## src/rtl/seq_shift_unit.sv

```systemverilog
// Multi-cycle WIDTH-bit shifter. An operand is captured on start, shifted one bit per clock,
// and presented on dout with a one-cycle done pulse.
//
//   state | meaning
//   IDLE  | waiting for start; dout holds the last result
//   SHIFT | one 1-bit shift per clock while the down-counter runs to terminal count
//   DONE  | result valid on dout, done pulse, return to IDLE next edge
module seq_shift_unit #(
  parameter int WIDTH = 8,
  parameter int AMT_W = 4
) (
  input  logic             clk,
  input  logic             rst,
  input  logic             start,
  input  logic [WIDTH-1:0] din,
  input  logic [AMT_W-1:0] amt,
  input  logic             lr,
  input  logic [1:0]       mode,
  output logic [WIDTH-1:0] dout,
  output logic             busy,
  output logic             done
);

  typedef enum logic [1:0] {
    IDLE  = 2'd0,
    SHIFT = 2'd1,
    DONE  = 2'd2
  } state_t;

  localparam logic [AMT_W-1:0] CNT_ONE  = AMT_W'(1);
  localparam logic [1:0]       MODE_ARI = 2'b01;
  localparam logic [1:0]       MODE_ROT = 2'b10;

  state_t           state, state_nxt;
  logic [WIDTH-1:0] sh_reg, sh_nxt, sh_one;
  logic [AMT_W-1:0] cnt, cnt_nxt;
  logic             lr_q, lr_nxt;
  logic [1:0]       mode_q, mode_nxt;

  // One-bit shift of the working register for the latched direction and mode.
  // Mode 11 falls through to logical; arithmetic left is the same as logical left.
  always_comb begin
    sh_one = sh_reg;
    if (!lr_q) begin
      if (mode_q == MODE_ROT) sh_one = {sh_reg[WIDTH-2:0], sh_reg[WIDTH-1]};
      else                    sh_one = {sh_reg[WIDTH-2:0], 1'b0};
    end else begin
      if (mode_q == MODE_ROT)      sh_one = {sh_reg[0], sh_reg[WIDTH-1:1]};
      else if (mode_q == MODE_ARI) sh_one = {sh_reg[WIDTH-1], sh_reg[WIDTH-1:1]};
      else                         sh_one = {1'b0, sh_reg[WIDTH-1:1]};
    end
  end

  // Next-state and datapath load/shift decisions.
  always_comb begin
    state_nxt = state;
    sh_nxt    = sh_reg;
    cnt_nxt   = cnt;
    lr_nxt    = lr_q;
    mode_nxt  = mode_q;
    case (state)
      IDLE: begin
        if (start) begin
          sh_nxt    = din;
          cnt_nxt   = amt;
          lr_nxt    = lr;
          mode_nxt  = mode;
          state_nxt = (amt == '0) ? DONE : SHIFT;
        end
      end
      SHIFT: begin
        sh_nxt  = sh_one;
        cnt_nxt = cnt - CNT_ONE;
        if (cnt == CNT_ONE) state_nxt = DONE;
      end
      DONE: begin
        state_nxt = IDLE;
      end
      default: begin
        state_nxt = IDLE;
      end
    endcase
  end

  // State and datapath registers; reset discards any operation in flight.
  always_ff @(posedge clk) begin
    if (rst) begin
      state  <= IDLE;
      sh_reg <= '0;
      cnt    <= '0;
      lr_q   <= 1'b0;
      mode_q <= 2'b00;
    end else begin
      state  <= state_nxt;
      sh_reg <= sh_nxt;
      cnt    <= cnt_nxt;
      lr_q   <= lr_nxt;
      mode_q <= mode_nxt;
    end
  end

  // Status outputs decode directly from the registered state.
  always_comb begin
    dout = sh_reg;
    busy = (state != IDLE);
    done = (state == DONE);
  end

endmodule

```

## config.mk

```make
export PLATFORM = ihp-sg13g2
export DESIGN_NAME = seq_shift_unit
export DESIGN_NICKNAME = d
export VERILOG_FILES = /design/src/rtl/seq_shift_unit.sv
export SDC_FILE = /design/constraint.sdc
export NUM_CORES = 1
export LEC_CHECK = 0
export BUFFER_PORTS_ARGS = -buffer_cell sg13g2_buf_2
export CAP_MARGIN = 20
export CORE_MARGIN = 24
export CORE_UTILIZATION = 39
export CTS_CLUSTER_DIAMETER = 40
export DETAILED_ROUTE_END_ITERATION = 10
export PLACE_DENSITY_LB_ADDON = 0.25
export SYNTH_ARGS = -nofsm -noshare
export SYNTH_HDL_FRONTEND = slang
export SYNTH_SLANG_ARGS = --single-unit
```

## constraint.sdc

```tcl
create_clock -name clk -period 1.8 [get_ports clk]
set_input_delay 0.36 -clock clk [delete_from_list [all_inputs] [get_ports clk]]
set_output_delay 0.36 -clock clk [all_outputs]
set_load 0.005 [all_outputs]
```

==> results of run 1 <==
[worst max-delay path, stage by stage (launching register included)]
cell and delay [ns]:
dfrbpq_1 0.28, inv_1 0.14, nor2_1 0.08, buf_2 0.09
[per-layer routing]
| metal | vias up | global-route usage [%] |
|---|---|---|
| Metal5 | - | 0 |
| Metal4 | 0 | 0 |
| Metal3 | 30 | 6.30 |
| Metal2 | 402 | 11.7 |
| Metal1 | 516 | - |
[area by class of cell]
type                            count  area, um2  area share [%]
Clock buffer                        5       72.6            3.16
Tie cell                           17        123            5.37
Multi-Input combinational cell     86        933            40.6
Inverter                            6       32.7            1.42
Timing Repair Buffer               33        288            12.5
Sequential cell                    17        833            36.2
Clock inverter                      3       16.3           0.710
[flip-flops by register name, indices dropped and copies added (netlist names)]
register / cells
dout: 8
mode_q: 2
state: 2
cnt: 4
lr_q: 1
[power groups by stage]
stage	Sequential, mW	Clock (mW)	Combinational [mW]
6_report	0.577	0.203	0.151
5_1_grt	0.582	0.228	0.167
4_1_cts	0.578	0.208	0.151
3_5_place_dp	0.583	0	0.150
3_3_place_gp	0.582	0	0.146
2_1_floorplan	0.575	0	0.112
[placed cells by master (no fill, tap or decap)]
cell type  count
nand2_1        5
nand2_2        1
buf_2         27
o21ai_1        5
or3_1          1
and2_1         3
mux2_1         9
tiehi         17
a21oi_2        1
buf_1          6
and3_1         1
a21oi_1        6
nor2b_1       10
nand3b_1       2
a22oi_1        4
nand3_1        1
a221oi_1      11
nor2_1         9
buf_4          5
inv_1          9
nor3_1         8
or2_1          2
nor2_2         1
dfrbpq_1      17
nor4_1         1
nand2b_1       4
nor2b_2        1
[stage by stage]
step / std cells / instance area, um2 / hold WS [ns] / power [mW]
2_1_floorplan: 133 / 2030 / 0.285 / 0.688
4_1_cts: 167 / 2300 / 0.317 / 0.936
3_3_place_gp: 159 / 2210 / 0.299 / 0.728
6_report: 167 / 2300 / 0.314 / 0.930
5_1_grt: 167 / 2300 / 0.332 / 0.977
3_5_place_dp: 159 / 2210 / 0.306 / 0.734
[worst paths after layout]
kind | start | end | slack, ns
setup / recovery | state[1] | done | 0.66
setup reg to reg | state[0] | dout[4] | 0.69
hold reg to reg | cnt[2] | cnt[2] | 0.31
hold / removal | cnt[2] | cnt[2] | 0.31
[logic make-up (layout without fill, tap and decap cells)]
logic type             count (synthesis)  after routing
AND/OR/NAND/NOR                       50             50
AO/OA/AOI/OAI                         27             27
flip-flops                            17             17
buffers and inverters                 13             47
multiplexers                           9              9
other                                  1             17
==> flow_summary.toml, run 1 <==
[hold_path]
hp-class = "register to register"
hold_depth = 2

[synthesis]
synth_warnings = 1
yosysSeqAreaShare_pct = 43.6
synth_ff_type = "dfrbpq_1"
synth_common_cells = "dfrbpq_1 (17), a221oi_1 (11), nor2b_1 (10)"
yosysMostFrequentCell = "dfrbpq_1"
netlist.area_leader.share_pct = 43.6
syn-cell-area_um2 = 1910
yosys-top-cells-area = "dfrbpq_1 (44%), mux2_1 (8.5%), a221oi_1 (8.3%), nor2b_1 (4.7%), nor3_1 (3.8%)"
yosys.area.top_type = "dfrbpq_1"
ys_seq_elements = 17
synth-compound-area-share_pct = 16.6
synth_comb_area_leader = "simple AND/OR/NAND/NOR gates"
synth_mux_area_share_pct = 8.54
yosys.area_share.xor_xnor_pct = 0
synth_cells = 117
yosysUniqueCellTypes = 28
syn_area_per_cell_um2 = 16.3
synth-simple-area-share_pct = 23.6

[pwr]
p_comb_share_pct = 16.2
switching_share_pct = 20.7
peakVddDrop_v = 0.00231
switchingPower_mw = 0.192
p_leak_nw = 143
seq_power_share_pct = 62.0
clkPwrFrac_pct = 21.8
p_int_mw = 0.738
powerDensity_nw_per_um2 = 405

[timing]
period_share_pct = 63.1
tightest_slew_ns = 0.380
timing.fmax_ghz = 0.880
fin_crit_ns = 1.14
drv_fanout = 0
report.final.slew_viol_count = 0
rsz0062_at_grt = "false"
skew_ns = 0.00485
slew_headroom_pct = 84.8
tns_ns = 0
setup_viol_count_final = 0
worst_slack_ns = 0.664
hold_viol_final = 0

[job]
maxCapViolations = 0

[clock_tree]
clkSlewWorstSetupHoldPaths_ns = 0.04
cts_setup_buffers = 0
numClockSinks = 17
post_cts_resize_count = 0
numCtsBuffers = 5
cts_buffer_depth = 2
clock_latency_ns = 0.19
cts_max_level = 2
tritoncts = "built"
postCtsHoldBufs = 0
clock-root-buffer = "buf_4"

[detailed_routing]
ant_nets = 0
metal2Wirelength_um = 2290
num_vias = 948
drt-pass1-iter-count = 4
wl_metal3_um = 1610
drc = 0
topRoutingLayerUsed = "Metal4"
wl_metal4_um = 167
routed_wl_um = 4070
routed_via_density = 5.68
detail_route.wl_per_cell_um = 24.4
drt_iter0_drc = 101

[finish]
drive_gt1_share_pct = 21.6
area_growth_pct = 20.2
nNetsFinal = 184
n_antenna_cell = 0
nFillCells = 279
fin_util_pct = 51.4

[critical_path]
reg2regPathDepth = 5
start_kind = "register"
required_ns = 1.44
worstPathMaxFanout = 8
critPathArrivalTime_ns = 0.78
crit_type = "register to output port"
crit_path_end_kind = "output port"

[global_routing]
grt-ovfl-total = 0
grt_pass1_vias = 994
grt_usage_pct = 4.35
grt_max_degree = 9
grt_pass1_wl_um = 6530
antenna_found_initial = 0

[floorplan]
start_util_pct = 42.8
die_area_um2 = 13900
tap_cells = 0
row_count = 17
io_pins = 28
die_x_um = 118
coreArea_um2 = 4470
die_h_um = 118

[placed_design]
place_ws_ns = 0.665
portBuffers = 27
gp_congestion = 0.478
hpwl_um = 3270

[status]
status = "finished clean"
Power figures use the tool's default switching activity.
==> run 2, diff against run 1 <==
==> constraint.sdc (replaced) <==
create_clock -name clk -period 1 [get_ports clk]
set_input_delay 0.2 -clock clk [delete_from_list [all_inputs] [get_ports clk]]
set_output_delay 0.2 -clock clk [all_outputs]
set_load 0.005 [all_outputs]
==> flow_summary.toml, run 2 (synthesis results as in run 1) <==
[critical_path]
start_kind = "register"
reg2reg_to = "dout[5]"
crit_start = "state[1]"
worstReg2RegStart = "lr_q"
ff2ff_setup_slack_ns = 0.10
reg2regPathDepth = 4
crit_family = "buffers and inverters"
crit_chain = "inv_1 > buf_1 > nor2_1 > buf_2"
path_buf_inv = 3
critPathArrivalTime_ns = 0.71
crit_type = "register to output port"
cp.depth = 4
cpMaxStageDelayCell = "dfrbpq_2"
cp_slowest_stage_delay_ns = 0.21
crit_end = "done"
worstPathMaxFanout = 4
crit_path_end_kind = "output port"
required_ns = 0.80

[timing]
tightest_slew_ns = 0.162
slew_headroom_pct = 93.6
hold_viol_final = 0
tns_ns = 0
period_share_pct = 90.7
drv_fanout = 0
skew_ns = 0.00398
fin_crit_ns = 0.907
timing.fmax_ghz = 1.10
setup_viol_count_final = 0
report.final.slew_viol_count = 0
rsz0062_at_grt = "false"
fin_hold_ws_ns = 0.195

[clock_tree]
clock-root-buffer = "buf_4"
cts_setup_buffers = 0
numClockSinks = 17
cts_buffer_depth = 2
clock_latency_ns = 0.19
cts_max_level = 2
tritoncts = "built"
clkSlewWorstSetupHoldPaths_ns = 0.04
numCtsBuffers = 5

[finish]
n_antenna_cell = 0
nFillCells = 289
regArea_um2 = 836
nNetsFinal = 191
mostFrequentLayoutCells = "buf_2 (30), tiehi (17), dfrbpq_1 (15)"
drive_gt1_share_pct = 24.1
largest_reg_flops = 8
area_growth_pct = 23.6
multi_input_area_um2 = 933
layout_commonest_cell = "buf_2"

[detailed_routing]
drt-pass1-iter-count = 4
routed_wl_um = 4130
topRoutingLayerUsed = "Metal5"
num_vias = 993
wl_metal4_um = 72
ant_nets = 0
routed_via_density = 5.71
detail_route.wl_per_cell_um = 23.7
drc = 0
metal2Wirelength_um = 2340
drt_iter0_drc = 100
wl_metal3_um = 1720

[floorplan]
start_util_pct = 42.8
row_count = 17
die_h_um = 118
io_pins = 28
tap_cells = 0
die_area_um2 = 13900
coreArea_um2 = 4470
die_x_um = 118

[global_routing]
grt_usage_pct = 4.41
grt-ovfl-total = 0
grt_pass1_wl_um = 6600
grt_pass1_vias = 1036
grt_max_degree = 9
antenna_found_initial = 0

[pwr]
p_int_mw = 1.34
seq_power_share_pct = 61.6
switchingPower_mw = 0.348
p_comb_share_pct = 16.7
p_leak_nw = 137
powerDensity_nw_per_um2 = 713
peakVddDrop_v = 0.00410
switching_share_pct = 20.6
clkPwrFrac_pct = 21.6

[placed_design]
portBuffers = 27
gp_congestion = 0.478
hpwl_um = 3290

[job]
maxCapViolations = 0

[hold_path]
hp-class = "primary input to register"

[status]
status = "finished clean"
## run 2: cell types whose count changed in the layout (fill, tap and decap cells not counted)
cell / delta
buf_1: +4
buf_2: +3
dfrbpq_1: -2
dfrbpq_2: +2
inv_1: -1
inv_4: +1
## run 2: worst min path at each step
| stage | slack, ns | end | start | depth (start not counted) |
|---|---|---|---|---|
| finish | 0.20 | dout[7] | rst | 2 |
| global route | 0.20 | dout[7] | rst | 2 |
| CTS | 0.19 | dout[7] | rst | 2 |
| detailed placement | 0.30 | cnt[2] | cnt[2] | 2 |
| global placement | 0.30 | cnt[2] | cnt[2] | 2 |
| floorplan | 0.29 | cnt[2] | cnt[2] | 2 |
## run 2: per-layer routing
| metal | vias to the layer above | GRT usage [%] |
|---|---|---|
| Metal5 | - | 0 |
| Metal4 | 2 | 0 |
| Metal1 | 531 | - |
| Metal2 | 436 | 11.6 |
| Metal3 | 24 | 6.60 |
## run 2: cell type report
cell class	count	area share, %
clock buffers	5	3.07
clock inverters	3	0.691
inverters	6	1.61
multi-input cells	86	39.4
flip-flops and latches	17	35.4
tie cells	17	5.22
repair buffers	40	14.6
## run 2: worst register-to-register path: cells and delay by family, from the launching register on
| family | cells | stage delay, ns |
|---|---|---|
| AO/OA/AOI/OAI | 1 | 0.17 |
| buffers and inverters | 1 | 0.14 |
| flip-flops | 1 | 0.21 |
| multiplexers | 1 | 0.18 |
| AND/OR/NAND/NOR | 1 | 0.09 |
## run 2: power by group through the flow
stage / sequential [mW] / clock (mW) / combinational (mW)
floorplan: 1.04 / 0 / 0.202
global placement: 1.05 / 0 / 0.273
detailed placement: 1.05 / 0 / 0.279
CTS: 1.04 / 0.376 / 0.281
global route: 1.05 / 0.406 / 0.317
finish: 1.04 / 0.364 / 0.282
## run 2: through the flow
step	worst slack (ns)	cell area (um2)	power [mW]	std cells	util, %
CTS	0.00280	2360	1.69	174	52.7
finish	0.0927	2360	1.69	174	52.9
global placement	0.0700	2260	1.32	166	50.6
global route	0.0264	2360	1.77	174	52.9
floorplan	0.199	2030	1.24	133	-
detailed placement	0.0673	2260	1.33	166	50.6
## run 2: repair_timing
action / CTS / global route
gates resized for setup: 1 / 4
hold buffers: 0 / 0
setup endpoints to repair: 1 / 3
==> run 3, diff against run 2 <==
--- a/config.mk
+++ b/config.mk
@@ -7,11 +7,14 @@
 export LEC_CHECK = 0
 export BUFFER_PORTS_ARGS = -buffer_cell sg13g2_buf_2
 export CAP_MARGIN = 20
+export CELL_PAD_IN_SITES_DETAIL_PLACEMENT = 0
+export CELL_PAD_IN_SITES_GLOBAL_PLACEMENT = 2
 export CORE_MARGIN = 24
-export CORE_UTILIZATION = 39
+export CORE_UTILIZATION = 31
 export CTS_CLUSTER_DIAMETER = 40
 export DETAILED_ROUTE_END_ITERATION = 10
 export PLACE_DENSITY_LB_ADDON = 0.25
 export SYNTH_ARGS = -nofsm -noshare
 export SYNTH_HDL_FRONTEND = slang
 export SYNTH_SLANG_ARGS = --single-unit
+export TNS_END_PERCENT = 1
==> constraint.sdc (replaced) <==
create_clock -name clk -period 0.8 [get_ports clk]
set_input_delay 0.16 -clock clk [delete_from_list [all_inputs] [get_ports clk]]
set_output_delay 0.16 -clock clk [all_outputs]
set_load 0.005 [all_outputs]
==> flow_summary.toml, run 3 (synthesis results as in run 1) <==
[pwr]
powerDensity_nw_per_um2 = 839
switchingPower_mw = 0.454
clkPwrFrac_pct = 21.1
seq_power_share_pct = 59.8
peakVddDrop_v = 0.00419
p_comb_share_pct = 19.2
p_leak_nw = 217
p_int_mw = 1.72
switching_share_pct = 20.9

[placed_design]
portBuffers = 27
dp.cells = 180
gp_congestion = 0.490
hpwl_um = 3540
place_ws_ns = -0.0808
dpl_cell_area_um2 = 2400

[finish]
fin_cells = 192
multi_input_area_um2 = 967
mostFrequentLayoutCells = "buf_2 (36), buf_1 (18), tiehi (17)"
fin_util_pct = 43.7
n_antenna_cell = 0
drive_gt1_share_pct = 30.7
largest_reg_flops = 8
nFillCells = 389
area_growth_pct = 35.2
postLayoutCellArea_um2 = 2590
layout_commonest_cell = "buf_2"
regArea_um2 = 838
nNetsFinal = 209

[clock_tree]
cts_buffer_depth = 2
clock-root-buffer = "buf_4"
numClockSinks = 17
postCtsHoldBufs = 0
cts_max_level = 2
clkSlewWorstSetupHoldPaths_ns = 0.04
tritoncts = "built"
clock_latency_ns = 0.19
numCtsBuffers = 5

[floorplan]
start_util_pct = 32.3
row_count = 20
die_h_um = 127
die_area_um2 = 16000
tap_cells = 0
io_pins = 28
coreArea_um2 = 5910
die_x_um = 127

[critical_path]
path_buf_inv = 0
cpMaxStageDelayCell = "dfrbpq_2"
cp_slowest_stage_delay_ns = 0.22
crit_type = "register to register"
crit_chain = "nor2b_2 > a21oi_1 > or2_1 > a221oi_1"
worstPathMaxFanout = 5
crit_path_end_kind = "register"
required_ns = 0.85
critPathArrivalTime_ns = 0.89
start_kind = "register"
crit_family = "simple AND/OR/NAND/NOR gates"

[global_routing]
grt_pass1_vias = 1070
grt_max_degree = 9
grt_usage_pct = 3.94
grt_pass1_wl_um = 6810
grt-ovfl-total = 0
antenna_found_initial = 0

[timing]
setup_viol_count_final = 12
slew_headroom_pct = 93.4
rsz0062_at_grt = "true"
report.final.slew_viol_count = 0
drv_fanout = 0
timing.fmax_ghz = 1.19
fin_crit_ns = 0.840
period_share_pct = 105
hold_viol_final = 0
worst_slack_ns = -0.0396
skew_ns = 0.00293
tightest_slew_ns = 0.165

[detailed_routing]
num_vias = 1023
routed_via_density = 5.33
drt_iter0_drc = 87
detail_route.wl_per_cell_um = 23.0
ant_nets = 0
drt-pass1-iter-count = 4
routed_wl_um = 4410
drc = 0

[status]
status = "finished, violations left"
violations = "negative setup slack"

[job]
maxCapViolations = 0

[hold_path]
hp-class = "primary input to register"
-- run 3: changes by cell type in the layout (fill, tap and decap cells not counted), moves of 2 or more --
cell     delta
buf_8       +2
nor2b_1     -2
nor2b_2     +2
buf_1       +8
buf_4       +2
buf_2       +6
-- run 3: cell type report --
class,count,area share [%]
inverters,6,1.33
repair buffers,58,20.6
clock buffers,5,2.81
tie cells,17,4.77
clock inverters,3,0.632
multi-input cells,86,37.4
flip-flops and latches,17,32.4
-- run 3: final timing paths --
kind              startpoint      end  slack (ns)  cells after the start
setup / recovery    state[0]   cnt[3]       -0.04                      4
hold / removal           rst  dout[4]        0.16                      2
setup reg to reg    state[0]   cnt[3]       -0.04                      4
hold reg to reg       cnt[2]   cnt[2]        0.31                      2
-- run 3: power by group through the flow --
stage	Sequential [mW]	Combinational, mW	Clock [mW]
6_report	1.30	0.416	0.457
5_1_grt	1.30	0.462	0.516
4_1_cts	1.30	0.410	0.476
3_5_place_dp	1.31	0.391	0
3_3_place_gp	1.31	0.386	0
2_1_floorplan	1.29	0.253	0
-- run 3: per-stage QoR --
stage                     hold WS, ns  power [mW]  setup TNS, ns
final                           0.156        2.17         -0.288
after global routing            0.161        2.28          -1.44
after CTS                       0.151        2.18         -0.319
after detailed placement        0.303        1.70         -0.934
after global placement          0.302        1.69         -0.772
after floorplan                 0.285        1.55              0
-- run 3: timing repair --
item / 4_1_cts / 5_1_grt
pin swaps: 4 / 4
resized for setup: 13 / 6
setup endpoints to repair: 19 / 20
cloned: 0 / 0
setup buffers: 5 / 0
-- run 3: per-layer routing --
metal   vias up  track usage [%]  wire length [um]
Metal5        -                0                 5
Metal4        3                0                61
Metal2      432             9.72              2400
Metal1      569                -                 -
Metal3       19             6.41              1950
